File: src/rtl/alu_seq.sv
// alu_seq - sequential, parametrised ALU with valid/ready handshakes.
//
// One command (op, a, b) is accepted in IDLE when in_valid && in_ready.
// Most ops are computed combinationally and registered at the accept edge,
// so the result is valid one cycle later. MUL (shift-add) and DIV with a
// non-zero divisor (restoring) iterate once per cycle for WIDTH cycles.
// The result is held in DONE until the consumer takes it.
//
// Ports:
//   clk, rst              clock, synchronous active-high reset
//   in_valid, in_ready    command handshake
//   op[3:0], a, b         opcode and unsigned operands (WIDTH bits)
//   out_valid, out_ready  result handshake
//   res_lo, res_hi        low / high halves of the 2*WIDTH result
//   carry                 carry, borrow or shifted-out bit
//   zero                  the full {res_hi,res_lo} is zero
//   err                   divide by zero
//   busy                  state machine is not IDLE
module alu_seq #(
    parameter int WIDTH = 8
) (
    input  logic             clk,
    input  logic             rst,
    input  logic             in_valid,
    output logic             in_ready,
    input  logic [3:0]       op,
    input  logic [WIDTH-1:0] a,
    input  logic [WIDTH-1:0] b,
    output logic             out_valid,
    input  logic             out_ready,
    output logic [WIDTH-1:0] res_lo,
    output logic [WIDTH-1:0] res_hi,
    output logic             carry,
    output logic             zero,
    output logic             err,
    output logic             busy
);

    localparam int CW = $clog2(WIDTH + 1);

    localparam logic [3:0] OP_ADD  = 4'h0;
    localparam logic [3:0] OP_SUB  = 4'h1;
    localparam logic [3:0] OP_MUL  = 4'h2;
    localparam logic [3:0] OP_DIV  = 4'h3;
    localparam logic [3:0] OP_ROR  = 4'h4;
    localparam logic [3:0] OP_ROL  = 4'h5;
    localparam logic [3:0] OP_SHL  = 4'h6;
    localparam logic [3:0] OP_SHR  = 4'h7;
    localparam logic [3:0] OP_AND  = 4'h8;
    localparam logic [3:0] OP_OR   = 4'h9;
    localparam logic [3:0] OP_NOT  = 4'hA;
    localparam logic [3:0] OP_NOR  = 4'hB;
    localparam logic [3:0] OP_XOR  = 4'hC;
    localparam logic [3:0] OP_NAND = 4'hD;
    localparam logic [3:0] OP_GT   = 4'hE;
    localparam logic [3:0] OP_EQ   = 4'hF;

    typedef enum logic [1:0] {
        IDLE = 2'd0,
        BUSY = 2'd1,
        DONE = 2'd2
    } state_t;

    state_t state_reg, state_next;

    logic [CW-1:0]        cnt_reg;
    logic                 is_div_reg;
    // MUL: {partial product high, remaining multiplier bits}
    // DIV: {partial remainder, dividend bits shifting into quotient}
    logic [2*WIDTH-1:0]   x_reg;
    // MUL: multiplicand, DIV: divisor
    logic [WIDTH-1:0]     m_reg;

    logic [WIDTH-1:0]     res_lo_reg, res_hi_reg;
    logic                 carry_reg, zero_reg, err_reg;

    logic                 accept;
    logic                 iter_op;
    logic                 last_iter;

    // ------------------------------------------------------------------
    // Single-cycle datapath
    // ------------------------------------------------------------------
    logic [WIDTH:0]       sum, diff;
    logic [WIDTH-1:0]     sc_lo, sc_hi;
    logic                 sc_carry, sc_err;

    assign sum  = {1'b0, a} + {1'b0, b};
    // The extra MSB of the difference is the borrow (a < b).
    assign diff = {1'b0, a} - {1'b0, b};

    always_comb begin
        sc_lo    = '0;
        sc_hi    = '0;
        sc_carry = 1'b0;
        sc_err   = 1'b0;
        case (op)
            OP_ADD: begin
                sc_lo    = sum[WIDTH-1:0];
                sc_carry = sum[WIDTH];
            end
            OP_SUB: begin
                sc_lo    = diff[WIDTH-1:0];
                sc_carry = diff[WIDTH];
            end
            OP_DIV: begin
                // Only reached on this path when b == 0.
                sc_lo  = '1;
                sc_hi  = a;
                sc_err = 1'b1;
            end
            OP_ROR:  sc_lo = {a[0], a[WIDTH-1:1]};
            OP_ROL:  sc_lo = {a[WIDTH-2:0], a[WIDTH-1]};
            OP_SHL: begin
                sc_lo    = {a[WIDTH-2:0], 1'b0};
                sc_carry = a[WIDTH-1];
            end
            OP_SHR: begin
                sc_lo    = {1'b0, a[WIDTH-1:1]};
                sc_carry = a[0];
            end
            OP_AND:  sc_lo = a & b;
            OP_OR:   sc_lo = a | b;
            OP_NOT:  sc_lo = ~a;
            OP_NOR:  sc_lo = ~(a | b);
            OP_XOR:  sc_lo = a ^ b;
            OP_NAND: sc_lo = ~(a & b);
            OP_GT:   sc_lo = {{(WIDTH-1){1'b0}}, (a > b)};
            OP_EQ:   sc_lo = {{(WIDTH-1){1'b0}}, (a == b)};
            default: ;  // OP_MUL goes through the iterative path
        endcase
    end

    // ------------------------------------------------------------------
    // Iterative datapath: one step per BUSY cycle
    // ------------------------------------------------------------------
    logic [WIDTH:0]       mul_sum;
    logic [2*WIDTH-1:0]   mul_next;
    logic [WIDTH:0]       div_rem;
    logic [WIDTH:0]       div_sub;
    logic                 div_ge;
    logic [2*WIDTH-1:0]   div_next;
    logic [2*WIDTH-1:0]   step_next;

    // Shift-add: add the multiplicand into the high half when the current
    // multiplier LSB is set, then shift the whole register right by one,
    // keeping the carry of the addition as the new MSB.
    assign mul_sum  = {1'b0, x_reg[2*WIDTH-1:WIDTH]}
                    + (x_reg[0] ? {1'b0, m_reg} : {(WIDTH+1){1'b0}});
    assign mul_next = {mul_sum, x_reg[WIDTH-1:1]};

    // Restoring division: shift the next dividend bit into the remainder,
    // subtract the divisor when it fits and record a quotient 1.
    assign div_rem  = {x_reg[2*WIDTH-1:WIDTH], x_reg[WIDTH-1]};
    assign div_ge   = (div_rem >= {1'b0, m_reg});
    assign div_sub  = div_rem - {1'b0, m_reg};
    assign div_next = {(div_ge ? div_sub[WIDTH-1:0] : div_rem[WIDTH-1:0]),
                       x_reg[WIDTH-2:0], div_ge};

    assign step_next = is_div_reg ? div_next : mul_next;

    assign iter_op   = (op == OP_MUL) || ((op == OP_DIV) && (b != '0));
    assign last_iter = (cnt_reg == CW'(WIDTH - 1));

    // ------------------------------------------------------------------
    // FSM
    // ------------------------------------------------------------------
    always_ff @(posedge clk) begin
        if (rst) begin
            state_reg <= IDLE;
        end else begin
            state_reg <= state_next;
        end
    end

    always_comb begin
        state_next = state_reg;
        in_ready   = 1'b0;
        out_valid  = 1'b0;
        accept     = 1'b0;
        busy       = (state_reg != IDLE);
        case (state_reg)
            IDLE: begin
                in_ready = 1'b1;
                if (in_valid) begin
                    accept     = 1'b1;
                    state_next = iter_op ? BUSY : DONE;
                end
            end
            BUSY: begin
                if (last_iter) begin
                    state_next = DONE;
                end
            end
            DONE: begin
                out_valid = 1'b1;
                if (out_ready) begin
                    state_next = IDLE;
                end
            end
            default: state_next = IDLE;
        endcase
    end

    // ------------------------------------------------------------------
    // Datapath registers
    // ------------------------------------------------------------------
    always_ff @(posedge clk) begin
        if (rst) begin
            cnt_reg    <= '0;
            is_div_reg <= 1'b0;
            x_reg      <= '0;
            m_reg      <= '0;
            res_lo_reg <= '0;
            res_hi_reg <= '0;
            carry_reg  <= 1'b0;
            zero_reg   <= 1'b0;
            err_reg    <= 1'b0;
        end else if (accept) begin
            cnt_reg <= '0;
            if (iter_op) begin
                is_div_reg <= (op == OP_DIV);
                x_reg      <= {{WIDTH{1'b0}}, (op == OP_DIV) ? a : b};
                m_reg      <= (op == OP_DIV) ? b : a;
            end else begin
                res_lo_reg <= sc_lo;
                res_hi_reg <= sc_hi;
                carry_reg  <= sc_carry;
                err_reg    <= sc_err;
                zero_reg   <= ({sc_hi, sc_lo} == '0);
            end
        end else if (state_reg == BUSY) begin
            x_reg   <= step_next;
            cnt_reg <= cnt_reg + 1'b1;
            if (last_iter) begin
                res_lo_reg <= step_next[WIDTH-1:0];
                res_hi_reg <= step_next[2*WIDTH-1:WIDTH];
                carry_reg  <= 1'b0;
                err_reg    <= 1'b0;
                zero_reg   <= (step_next == '0);
            end
        end
    end

    assign res_lo = res_lo_reg;
    assign res_hi = res_hi_reg;
    assign carry  = carry_reg;
    assign zero   = zero_reg;
    assign err    = err_reg;

endmodule

File: config.mk
export PLATFORM = ihp-sg13g2
export DESIGN_NAME = alu_seq
export DESIGN_NICKNAME = d
export VERILOG_FILES = /design/src/rtl/alu_seq.sv
export SDC_FILE = /design/constraint.sdc
export NUM_CORES = 1
export LEC_CHECK = 0
export ABC_AREA = 1
export BUFFER_PORTS_ARGS = -buffer_cell sg13g2_buf_4
export CORE_MARGIN = 18
export CORE_UTILIZATION = 52
export CTS_BUF_LIST = sg13g2_buf_4 sg13g2_buf_8
export DETAILED_ROUTE_END_ITERATION = 8
export HOLD_SLACK_MARGIN = 0.06
export PLACE_DENSITY = 0.74
export SYNTH_ARGS = -nofsm -noshare
export SYNTH_HDL_FRONTEND = slang
export SYNTH_SLANG_ARGS = --single-unit
File: constraint.sdc
create_clock -name clk -period 1.7 [get_ports clk]
set_clock_uncertainty 0.05 [all_clocks]
set_input_delay 0.17 -clock clk [delete_from_list [all_inputs] [get_ports clk]]
set_output_delay 0.17 -clock clk [all_outputs]
set_load 0.02 [all_outputs]
**Word-level counts from Yosys, hierarchy flattened**

Cells that the tools add are included.

- Bits in registers: 50

- Bitwise logic cells: 6
- Eq/ne operators: 24
- Magnitude comparators: 2
- Mux-type cells: 39
- Reduce and logical (&&, ||, !) cells: 15
- Add/sub/neg operators: 5

Operators by type and width:

| cell | count |
|---|---|
| $pmux W8 S15 | 1 |
| $mux W8 | 13 |
| $mux W16 | 4 |
| $eq A4 B4 Y1 const B | 8 |
| $logic_not A16 Y1 | 2 |
| $not A8 Y8 | 3 |
| $eq A4 B3 Y1 const B | 5 |
| $add A8 B8 Y9 | 2 |
| $mux W1 | 15 |
| $ge A9 B8 Y1 | 1 |
| $sub A8 B8 Y9 | 1 |
| $and A8 B8 Y8 | 1 |
| $eq A4 B2 Y1 const B | 2 |
| $eq A8 B8 Y1 | 1 |
| $gt A8 B8 Y1 | 1 |
| $mux W2 | 4 |
| $ne A2 B2 Y1 const B | 4 |
| $or A8 B8 Y8 | 1 |
| $reduce_bool A8 Y1 | 1 |
| $sub A8 B8 Y8 | 1 |
| $xor A8 B8 Y8 | 1 |
| $pmux W2 S3 | 1 |
| $reduce_and A3 Y1 | 2 |
| $reduce_bool A2 Y1 | 3 |
| other kinds (12) | 13 |

**Logic depth before layout (Yosys ltp)**

Gate-level depths: netlist (run 1).

- Word-level depth: 7
- Gate-level depth with buffers: 22
- Depth with buffers taken out: 22

**Worst setup path before layout (run 1)**

Ideal clock, no wire load.

- Path kind: register to register
- Start: register state_reg[1]
- End: register zero_reg (netlist: zero)
- Clock period less this slack: 1.725 ns
- Path slack: -0.025 ns
- Data arrival time: 1.553 ns
- Stages on the path, launching flop included: 18
- Path buffers: 1
- Library setup time: 0.122 ns
- Cell sequence: dfrbpq_1 > nor2_2 > inv_1 > nor2_2 > buf_8 > inv_4 > nor2_2 > inv_2 > a21oi_1 > nand4_1 > nor3_2 > nor2b_1 > nand2b_1 > nor3_1 > nand2_1 > nor2_1 > a21oi_2 > a21oi_2

- Cells in the longest elaborated chain, start to end: 4

RTL lines:

| element | RTL line | text |
|---|---|---|
| start, declared | 64 | `state_t state_reg, state_next;` |
| start signal, assigned | 172 | `state_reg <= state_next;` |
| $logic_not A2 Y1 | 182 | `case (state_reg)` |
| $mux W1 | 182 |  |
| $ne A2 B2 Y1 (no source line) or $reduce_bool A2 Y1 (tied branches) | - |  |
| $reduce_and A3 Y1 (no source line) | - |  |
| end signal, assigned | 230 | `zero_reg <= ({sc_hi, sc_lo} == '0);` |
| end signal, assigned | 240 | `zero_reg <= (step_next == '0);` |
| end, declared | 75 | `logic carry_reg, zero_reg, err_reg;` |

Parallel ways exist; a longest one is shown, timed or not.
A chain may end at the register's enable or synchronous reset.

**Worst setup path after layout (run 1)**

- Start: register m_reg[1]
- End: register zero_reg (netlist: zero)

- Cells in the longest elaborated chain, start to end: 7

RTL lines:

| element | RTL line | text |
|---|---|---|
| start, declared | 72 | `logic [WIDTH-1:0] m_reg;` |
| start signal, assigned | 224 | `m_reg <= (op == OP_DIV) ? b : a;` |
| $mux W8, or another cell as far along | 149 | `+ (x_reg[0] ? {1'b0, m_reg} : {(WIDTH+1){1'b0}});` |
| $add A8 B8 Y9 or $mux W8 (tied branches) | 149, 157 |  |
| $mux W16 (*) | 160 | `assign step_next = is_div_reg ? div_next : mul_next;` |
| $logic_not A16 Y1 (*) | 240 |  |
| $mux W1 (*) | 235 | `if (last_iter) begin` |
| $mux W1 (*) | 232 | `end else if (state_reg == BUSY) begin` |
| $mux W1 (*) | 219 | `end else if (accept) begin` |

Every way passes the cells marked *; elsewhere a longest branch is shown, timed or not. The select of a mux whose other input is x is not followed.

==> impl_metrics.ini, run 1 <==
[floorplanning]
die_w_um = 162
die-height_um = 162
core_um2 = 15600
rows = 33
start_util_pct = 52.6
tap_cells = 0
num_io_pins = 46
die_area_um2 = 26200

[logic_synthesis]
synth_comb_area_leader = simple AND/OR/NAND/NOR gates
synth-compound-area-share_pct = 21.9
synthCells = 693
syn_area_um2 = 8220
synth.avg_cell_area_um2 = 11.9
yosys-mux-area-fraction_pct = 0
ys_types = 34
synth.top_cell.area_share_pct = 29.8
synth_xor_area_share_pct = 2.65
ys_top_cells_by_count = a21oi_1, nor2_1, nand2_1, o21ai_1, inv_1
yosys_warnings = 1
yosys.area.top_type = dfrbpq_1
ys_seq_elements = 50
synth_area_leaders = dfrbpq_1, a21oi_1, nor2_1
synthSimpleGateAreaFrac_pct = 35.1
synth_ff_type = dfrbpq_1
yosysSeqAreaShare_pct = 29.8

[setup_path]
worst_path_max_delay_cell = dfrbpq_2
end_kind = flop
cp.required_ns = 1.77
crit_cells = 22
worstReg2RegStart = m_reg[1]
start_kind = flop
reg2reg_to = zero
crit_fanout = 4
critical_path_buf_inv_count = 3
cp_slowest_stage_delay_ns = 0.21
critPathKind = flop to flop
r2r_setup_slack_ns = -0.24
arrival_ns = 2.01
crit_end = zero
critPathLaunch = m_reg[1]
r2r_cells = 22
cpMostUsedCell = nand2_2
cp_top_family = simple AND/OR/NAND/NOR gates
path_cells = inv_4 -> nor2_2 -> o21ai_1 -> nand2_2 -> nand2_2 -> nand2_2 -> nand2_2 -> nand2_2 -> nand2_2 -> nand2_2 -> nand3_1 -> nand3_1 -> nand3_1 -> buf_1 -> buf_2 -> nand2_1 -> nand2b_1 -> nand2_1 -> a21oi_2 -> nor2_2 -> nand3_1 -> a21oi_2

[global_route]
antenna_found_initial = 0
grt_max_degree = 9
grt_pass1_wl_mm = 34.9
grt_pass1_vias = 5579
grtUsageTotal_pct = 11.4
gr-total-overflow = 0

[clock_network]
tritoncts.num_buffers = 9
insertion_delay_ns = 0.24
htree_levels = 3
cts_root_buffer = buf_4
clockBufferDepth = 2
cts.clk_slew.worst_paths_ns = 0.05
cts.sinks = 50
cts_tree = done

[route]
wire_per_inst_um = 22.2
drc_errors = 0
viasPerCell = 5.94
num_vias = 5784
first_iter_violations = 560
drt.antenna.violating_nets = 0
dr.pass1.iters = 5
routed_wl_mm = 21.6

[sta]
rsz0062_at_grt = yes
finalSetupTns_ns = -2.33
setup-violations-final = 16
relSlewSlack_pct = 89.8
tightestPinTransition_ns = 0.255
maxSlewViolCount = 0
fmax_ghz = 0.514
fin_crit_sh_pct = 114
hold_viol_final = 0
layout_setup_ws_ns = -0.245
fanout_violations = 0
fin_crit_ns = 1.94

[placed_design]
dp_worst_setup_slack_ns = -0.242
numPortBuffers = 45
postPlaceCellArea_um2 = 10100
dp_hpwl_mm = 17.7
dp_cells = 926
gp_congestion = 0.537

[layout]
nNetsFinal = 993
fin_area_um2 = 10800
area_growth_pct = 30.9
antenna_cells = 0
largest_reg_flops = 16
final_util_pct = 68.9
drive_above_1_share_pct = 19.4
final_cell_count_no_fill = 973

[power]
powerDensity_nw_per_um2 = 290
ir_worst_vdd_v = 0.0239
p_leak_nw = 360

[run]
cap_violations = 0

[run_status]
status = finished, violations left
failed_checks = setup timing

[worst_hold_path]
min_path_type = input port to flop
## worst reg2reg max path: cells and delay by family (launching register included)
| kind | cells | stage delay, ns |
|---|---|---|
| buffers and inverters | 3 | 0.24 |
| AND/OR/NAND/NOR | 16 | 1.09 |
| AO/OA/AOI/OAI | 3 | 0.27 |
| flip-flops | 1 | 0.21 |
## per-layer routing
layer / share of wire, % / vias to the layer above / global-route usage, % / wire, um
Metal1: - / 2863 / - / -
Metal2: 50 / 2557 / 30.6 / 10900
Metal3: 40 / 357 / 16.4 / 8690
Metal4: 9.1 / 7 / 0.437 / 1970
Metal5: 0.24 / - / 0 / 53
## how the worst min path moves through the flow
stage	from	endpoint	depth (start not counted)
finish	b[7]	m_reg[7]	3
detailed placement	cnt_reg[3]	cnt_reg[3]	2
CTS	out_ready	state_reg[1]	3
floorplan	cnt_reg[3]	cnt_reg[3]	2
global placement	cnt_reg[3]	cnt_reg[3]	2
global route	b[7]	m_reg[7]	3
## repair_timing
item	in CTS	in global routing
setup endpoints to repair	17	19
hold buffers	1	1
resized for setup	25	26
endpoints found under the hold margin	2	1
setup buffers	70	6
pin swaps	11	21
## report_power, final
part           total, mW  internal, mW  switching (mW)
registers           1.73          1.69          0.0443
logic              0.904         0.383           0.521
clock network      0.483         0.206           0.276
## cell type report
type	instances	area, um2
Multi-Input combinational cell	536	5090
Tie cell	50	363
Sequential cell	50	2460
Clock inverter	6	32.7
Inverter	73	430
Fill cell	837	4860
Clock buffer	9	131
Timing Repair Buffer	249	2260
## cells by family (layout without fill, tap and decap cells)
| group | after synthesis | in the layout |
|---|---|---|
| AOI/OAI and AO/OA | 186 | 186 |
| xor gates and xnor gates | 15 | 15 |
| buffers and inverters | 106 | 337 |
| DFF | 50 | 50 |
| other | 1 | 50 |
| and+or+nand+nor | 335 | 335 |
## cells in the final DEF (no fill, tap or decap), types with 15 or more instances in the layout
cell type,n
nor2b_1,15
nor3_1,19
buf_2,20
buf_4,57
a21oi_1,70
inv_1,69
dfrbpq_1,45
nor2_2,16
nor2_1,87
o21ai_1,67
nand3_1,43
nand2b_1,16
buf_1,176
tiehi,50
nand2_1,63
nand2_2,45
a21oi_2,24
## per-stage QoR
stage	hold WS [ns]	total power [mW]
after floorplan	0.226	2.26
after global placement	0.243	2.54
after detailed placement	0.261	2.57
after CTS	0.0759	3.10
after global routing	0.135	3.27
final	0.144	3.12
Note: power is estimated with default switching activity, not from simulation.
==> run 2: changes to the inputs <==
--- a/config.mk
+++ b/config.mk
@@ -7,7 +7,6 @@
 export LEC_CHECK = 0
 export ABC_AREA = 1
 export BUFFER_PORTS_ARGS = -buffer_cell sg13g2_buf_4
-export CORE_MARGIN = 18
 export CORE_UTILIZATION = 52
 export CTS_BUF_LIST = sg13g2_buf_4 sg13g2_buf_8
 export DETAILED_ROUTE_END_ITERATION = 8
==> run 2 against run 1 <==
Compared with the run above: the run still ends with setup timing unresolved; die area down 1.2%; fmax is 4.3% lower; critical path type unchanged; largest cell class unchanged; critical endpoint unchanged; highest routed layer unchanged; power increased by 1.3%.
==> impl_metrics.ini, run 2 (same netlist as run 1, synthesis figures left out) <==
[run_status]
status = finished, violations left
failed_checks = setup timing

[setup_path]
critPathKind = flop to flop
cp_slowest_stage_delay_ns = 0.21
path_cells = inv_4 -> nor2_2 -> o21ai_1 -> nand2_2 -> nand2_2 -> nand2_2 -> nand2_2 -> nand2_2 -> nand2_2 -> nand2_2 -> nand3_1 -> nand3_1 -> nand3_1 -> buf_4 -> buf_2 -> nand2_2 -> nand3_1 -> nor2_2 -> nand2_2 -> nor2_2 -> nand3_1 -> a21oi_2
critical_path_buf_inv_count = 3
cp.required_ns = 1.77
crit_fanout = 4
cpMostUsedCell = nand2_2
cp_top_family = simple AND/OR/NAND/NOR gates
worst_path_max_delay_cell = dfrbpq_2
start_kind = flop
arrival_ns = 2.10
end_kind = flop

[sta]
layout_setup_ws_ns = -0.331
fmax_ghz = 0.492
maxSlewViolCount = 0
relSlewSlack_pct = 90.0
tightestPinTransition_ns = 0.250
setup-violations-final = 19
fanout_violations = 0
holdWs_ns = 0.0885
fin_crit_sh_pct = 119
fin_crit_ns = 2.03
hold_viol_final = 0
rsz0062_at_grt = yes

[layout]
area_growth_pct = 31.9
largest_reg_flops = 16
final_common_cell = buf_1
fill_cells = 797
mostFrequentLayoutCells = buf_1, nor2_1, a21oi_1
drive_above_1_share_pct = 18.6
nNetsFinal = 1003
final_util_pct = 71.6
antenna_cells = 0

[placed_design]
numPortBuffers = 45
dp_hpwl_mm = 17.8
gp_congestion = 0.531
dp_worst_setup_slack_ns = -0.268

[clock_network]
cts.clk_slew.worst_paths_ns = 0.06
insertion_delay_ns = 0.24
tritoncts.num_buffers = 9
cts.sinks = 50
clockBufferDepth = 2
cts_tree = done
htree_levels = 3
cts_root_buffer = buf_4

[power]
p_leak_nw = 324
clockPowerShare_pct = 15.4
p_comb_share_pct = 29.7
ir_worst_vdd_v = 0.00578
p_int_mw = 2.30
seq_power_share_pct = 54.9
finalPower_mw = 3.16
powerDensity_nw_per_um2 = 291
swShare_pct = 27.2
power.switching_uw = 861

[floorplanning]
core_um2 = 15200
die_w_um = 161
num_io_pins = 46
die_area_um2 = 25800
rows = 32
tap_cells = 0
die-height_um = 161
start_util_pct = 54.3

[route]
wire_per_inst_um = 22.3
dr_wl_metal4_mm = 2.01
routed_wl_mm = 21.9
dr.pass1.iters = 5
drc_errors = 0
dr_wl_metal3_mm = 8.67
first_iter_violations = 552
drt.antenna.violating_nets = 0
num_vias = 5801
viasPerCell = 5.90
wl_metal2_mm = 11.2

[global_route]
grt_max_degree = 9
grt_pass1_wl_mm = 34.8
grtUsageTotal_pct = 11.5
grt_pass1_vias = 5563
gr-total-overflow = 0
antenna_found_initial = 0

[worst_hold_path]
min_path_type = input port to flop

[run]
cap_violations = 0
-- run 2: cell count changes in the layout (fill, tap and decap cells not counted), moves of 2 or more --
cell     change
a21oi_1      +2
buf_8        +3
a21oi_2      -2
buf_2        -5
buf_1       +14
-- run 2: area by class of cell --
cell class,instances,area (um2),area share [%]
multi-input combinational,536,5080,46.8
sequential,50,2460,22.6
timing repair buffer,259,2360,21.7
inverter,73,430,3.96
tie,50,363,3.35
clock buffer,9,131,1.20
clock inverter,6,32.7,0.301
-- run 2: routing by layer --
layer	vias up	part of all wire, %	global-route usage [%]
Metal1	2874	-	-
Metal2	2579	51	30.7
Metal3	342	40	16.6
Metal4	6	9.2	0.508
Metal5	-	0.055	0
-- run 2: stage by stage --
stage,instances,cell area (um2),setup TNS (ns)
final,983,10800,-3.86
after global routing,983,10800,-6.94
after CTS,977,10700,-1.10
after detailed placement,931,10200,-2.02
after global placement,931,10200,-1.04
after floorplan,742,8580,0
-- run 2: final timing paths --
check | startpoint | end | slack, ns | cells past startpoint
setup / recovery | m_reg[0] | zero | -0.33 | 22
hold / removal | out_ready | state_reg[1] | 0.09 | 3
setup reg to reg | m_reg[0] | zero | -0.33 | 22
hold reg to reg | cnt_reg[3] | cnt_reg[3] | 0.26 | 2
-- run 2: repair_timing --
item / in CTS / in global routing
setup buffers: 51 / 12
setup endpoints to repair: 19 / 20
hold buffers: 1 / 0
pin swaps: 10 / 12
resized for setup: 23 / 27
endpoints found under the hold margin: 2 / 0
-- run 2: power groups by stage --
stage	Clock (mW)	Combinational, mW	Sequential (mW)
after detailed placement	0	0.819	1.76
after global placement	0	0.801	1.75
after CTS	0.505	0.891	1.73
after global routing	0.544	1.03	1.74
final	0.487	0.938	1.73
after floorplan	0	0.498	1.76
-- run 2: worst min-delay path, stage by stage --
cell	delay, ns
buf_4	0.06
nand2b_1	0.06
a21oi_1	0.06
==> run 3: changes to the inputs <==
--- a/config.mk
+++ b/config.mk
@@ -5,13 +5,12 @@
 export SDC_FILE = /design/constraint.sdc
 export NUM_CORES = 1
 export LEC_CHECK = 0
-export ABC_AREA = 1
 export BUFFER_PORTS_ARGS = -buffer_cell sg13g2_buf_4
 export CORE_UTILIZATION = 52
 export CTS_BUF_LIST = sg13g2_buf_4 sg13g2_buf_8
 export DETAILED_ROUTE_END_ITERATION = 8
 export HOLD_SLACK_MARGIN = 0.06
-export PLACE_DENSITY = 0.74
+export PLACE_DENSITY = 0.73
 export SYNTH_ARGS = -nofsm -noshare
 export SYNTH_HDL_FRONTEND = slang
 export SYNTH_SLANG_ARGS = --single-unit
==> run 3 against run 2 <==
Compared with the run above: the flow still finishes with violations (setup timing); synthesized cell count increased by 26%; area after synthesis grew 26%; worst setup slack improved by 0.15 ns; cell count is 18% higher; sequential share of layout area decreased by 4.1 points; cell area rose by 22%; register-to-register slack better by 0.15 ns; critical path type unchanged; largest cell class unchanged; highest routed layer unchanged.
==> impl_metrics.ini, run 3 <==
[setup_path]
path_cells = nand2b_2 -> a221oi_1 -> buf_1 -> nor2b_2 -> o21ai_1 -> nand4_1 -> buf_4 -> buf_8 -> buf_4 -> nor3_2 -> nand3b_1 -> and3_2 -> nand2_2 -> a21oi_2
cpMostUsedCell = buf_4
r2r_setup_slack_ns = -0.19
worst_path_max_delay_cell = a221oi_1
arrival_ns = 1.88
r2r_cells = 14
cp_top_family = simple AND/OR/NAND/NOR gates
end_kind = flop
start_kind = flop
critPathKind = flop to flop
critical_path_buf_inv_count = 4
cp_slowest_stage_delay_ns = 0.24
crit_fanout = 8
worstReg2RegStart = m_reg[1]
reg2reg_to = x_reg[9]
cp.required_ns = 1.69

[global_route]
grt_pass1_wl_mm = 45.4
grt_pass1_vias = 6947
grt_max_degree = 9
antenna_found_initial = 0
grtUsageTotal_pct = 12.5
gr-total-overflow = 0

[layout]
fin_area_um2 = 13200
largest_reg_flops = 16
drive_above_1_share_pct = 15.1
antenna_cells = 0
final_util_pct = 69.2
area_growth_pct = 27.9
nNetsFinal = 1175
mostFrequentLayoutCells = buf_1, nor2_1, o21ai_1
final_common_cell = buf_1
final_cell_count_no_fill = 1156
fill_cells = 1008

[run_status]
failed_checks = setup timing
status = finished, violations left

[clock_network]
cts_root_buffer = buf_8
clockBufferDepth = 2
cts.sinks = 50
cts.clk_slew.worst_paths_ns = 0.03
tritoncts.num_buffers = 9
cts_tree = done
htree_levels = 3
insertion_delay_ns = 0.18

[route]
viasPerCell = 6.46
num_vias = 7472
drt.antenna.violating_nets = 0
routed_wl_mm = 29.2
drc_errors = 0
dr.pass1.iters = 5
first_iter_violations = 716
wire_per_inst_um = 25.2

[power]
power.switching_uw = 909
clockPowerShare_pct = 21.2
p_int_mw = 2.50
ir_worst_vdd_v = 0.00772
p_comb_share_pct = 29.0
p_leak_nw = 440
finalPower_mw = 3.41
powerDensity_nw_per_um2 = 258
swShare_pct = 26.6
seq_power_share_pct = 49.8

[sta]
hold_viol_final = 0
fin_crit_ns = 1.89
fin_crit_sh_pct = 111
maxSlewViolCount = 0
fmax_ghz = 0.530
holdWs_ns = 0.111
finalSetupTns_ns = -2.20
setup-violations-final = 20
layout_setup_ws_ns = -0.185
tightestPinTransition_ns = 0.366
relSlewSlack_pct = 85.4
rsz0062_at_grt = yes
fanout_violations = 0

[logic_synthesis]
syn_area_um2 = 10400
ys_seq_elements = 50
yosys_warnings = 1
yosysSeqAreaShare_pct = 23.7
synth.avg_cell_area_um2 = 11.9
synth_most_common_cell = nor2_1
synth_ff_type = dfrbpq_1
yosys.area.top_type = dfrbpq_1
synthCells = 871
ys_types = 37
synth_area_leaders = dfrbpq_1, o21ai_1, nor2_1
ys_top_cells_by_count = nor2_1, o21ai_1, nand2_1, a21oi_1, buf_1
synth.top_cell.area_share_pct = 23.7

[floorplanning]
tap_cells = 0
rows = 36
start_util_pct = 54.1
die-height_um = 176
core_um2 = 19100
die_area_um2 = 31000
die_w_um = 176
num_io_pins = 46

[run]
cap_violations = 0

[placed_design]
gp_congestion = 0.572
numPortBuffers = 45
postPlaceCellArea_um2 = 12300
dp_hpwl_mm = 23.3
dp_worst_setup_slack_ns = -0.358
dp_cells = 1109

[worst_hold_path]
hp-start = rst
holdPathStages = 2
min_path_type = input port to flop
min_to = res_lo[4]
## run 3: worst max-delay path by stage
stage / slack, ns / end / startpoint / cells past startpoint
finish: -0.19 / x_reg[9] / m_reg[1] / 14
global route: -0.27 / x_reg[9] / m_reg[1] / 14
detailed placement: -0.36 / zero / b[0] / 11
floorplan: -0.008 / zero / m_reg[1] / 13
global placement: -0.26 / zero / b[0] / 12
CTS: -0.12 / x_reg[8] / m_reg[1] / 13
## run 3: power by group through the flow
| stage | combinational [mW] | clock, mW | sequential [mW] |
|---|---|---|---|
| 2_1_floorplan | 0.540 | 0 | 1.72 |
| 3_3_place_gp | 0.853 | 0 | 1.71 |
| 3_5_place_dp | 0.875 | 0 | 1.71 |
| 4_1_cts | 0.919 | 0.731 | 1.70 |
| 5_1_grt | 1.07 | 0.785 | 1.70 |
| 6_report | 0.989 | 0.723 | 1.70 |
## run 3: metal layers
metal	track usage, %	vias up	wire length [um]
Metal5	0	-	150
Metal4	1.34	25	3220
Metal3	18.1	529	11800
Metal2	32.3	3347	14000
Metal1	-	3571	-
## run 3: area by class of cell
type	count	area, um2	area share (%)
Tie cell	50	363	2.74
Multi-Input combinational cell	699	7040	53.1
Timing Repair Buffer	307	2940	22.2
Clock inverter	7	38.1	0.288
Inverter	34	194	1.47
Sequential cell	50	2460	18.6
Clock buffer	9	212	1.60
## run 3: logic make-up (layout without fill, tap and decap cells)
| kind of cell | after synthesis | in the layout | synth area share, % |
|---|---|---|---|
| muxes | 14 | 14 | 2.45 |
| AOI/OAI and AO/OA | 221 | 221 | 21.2 |
| DFF | 50 | 50 | 23.7 |
| xor gates and xnor gates | 38 | 38 | 5.33 |
| buffers and inverters | 121 | 357 | 11.1 |
| other | 1 | 50 | 0.0701 |
| and+or+nand+nor | 426 | 426 | 36.2 |
## run 3: timing repair
item | in CTS | in global routing
gates resized for setup | 29 | 52
setup buffers | 20 | 19
pin swaps | 36 | 54
cloned | 0 | 0
hold buffers | 0 | 0
endpoints found under the setup margin | 19 | 22
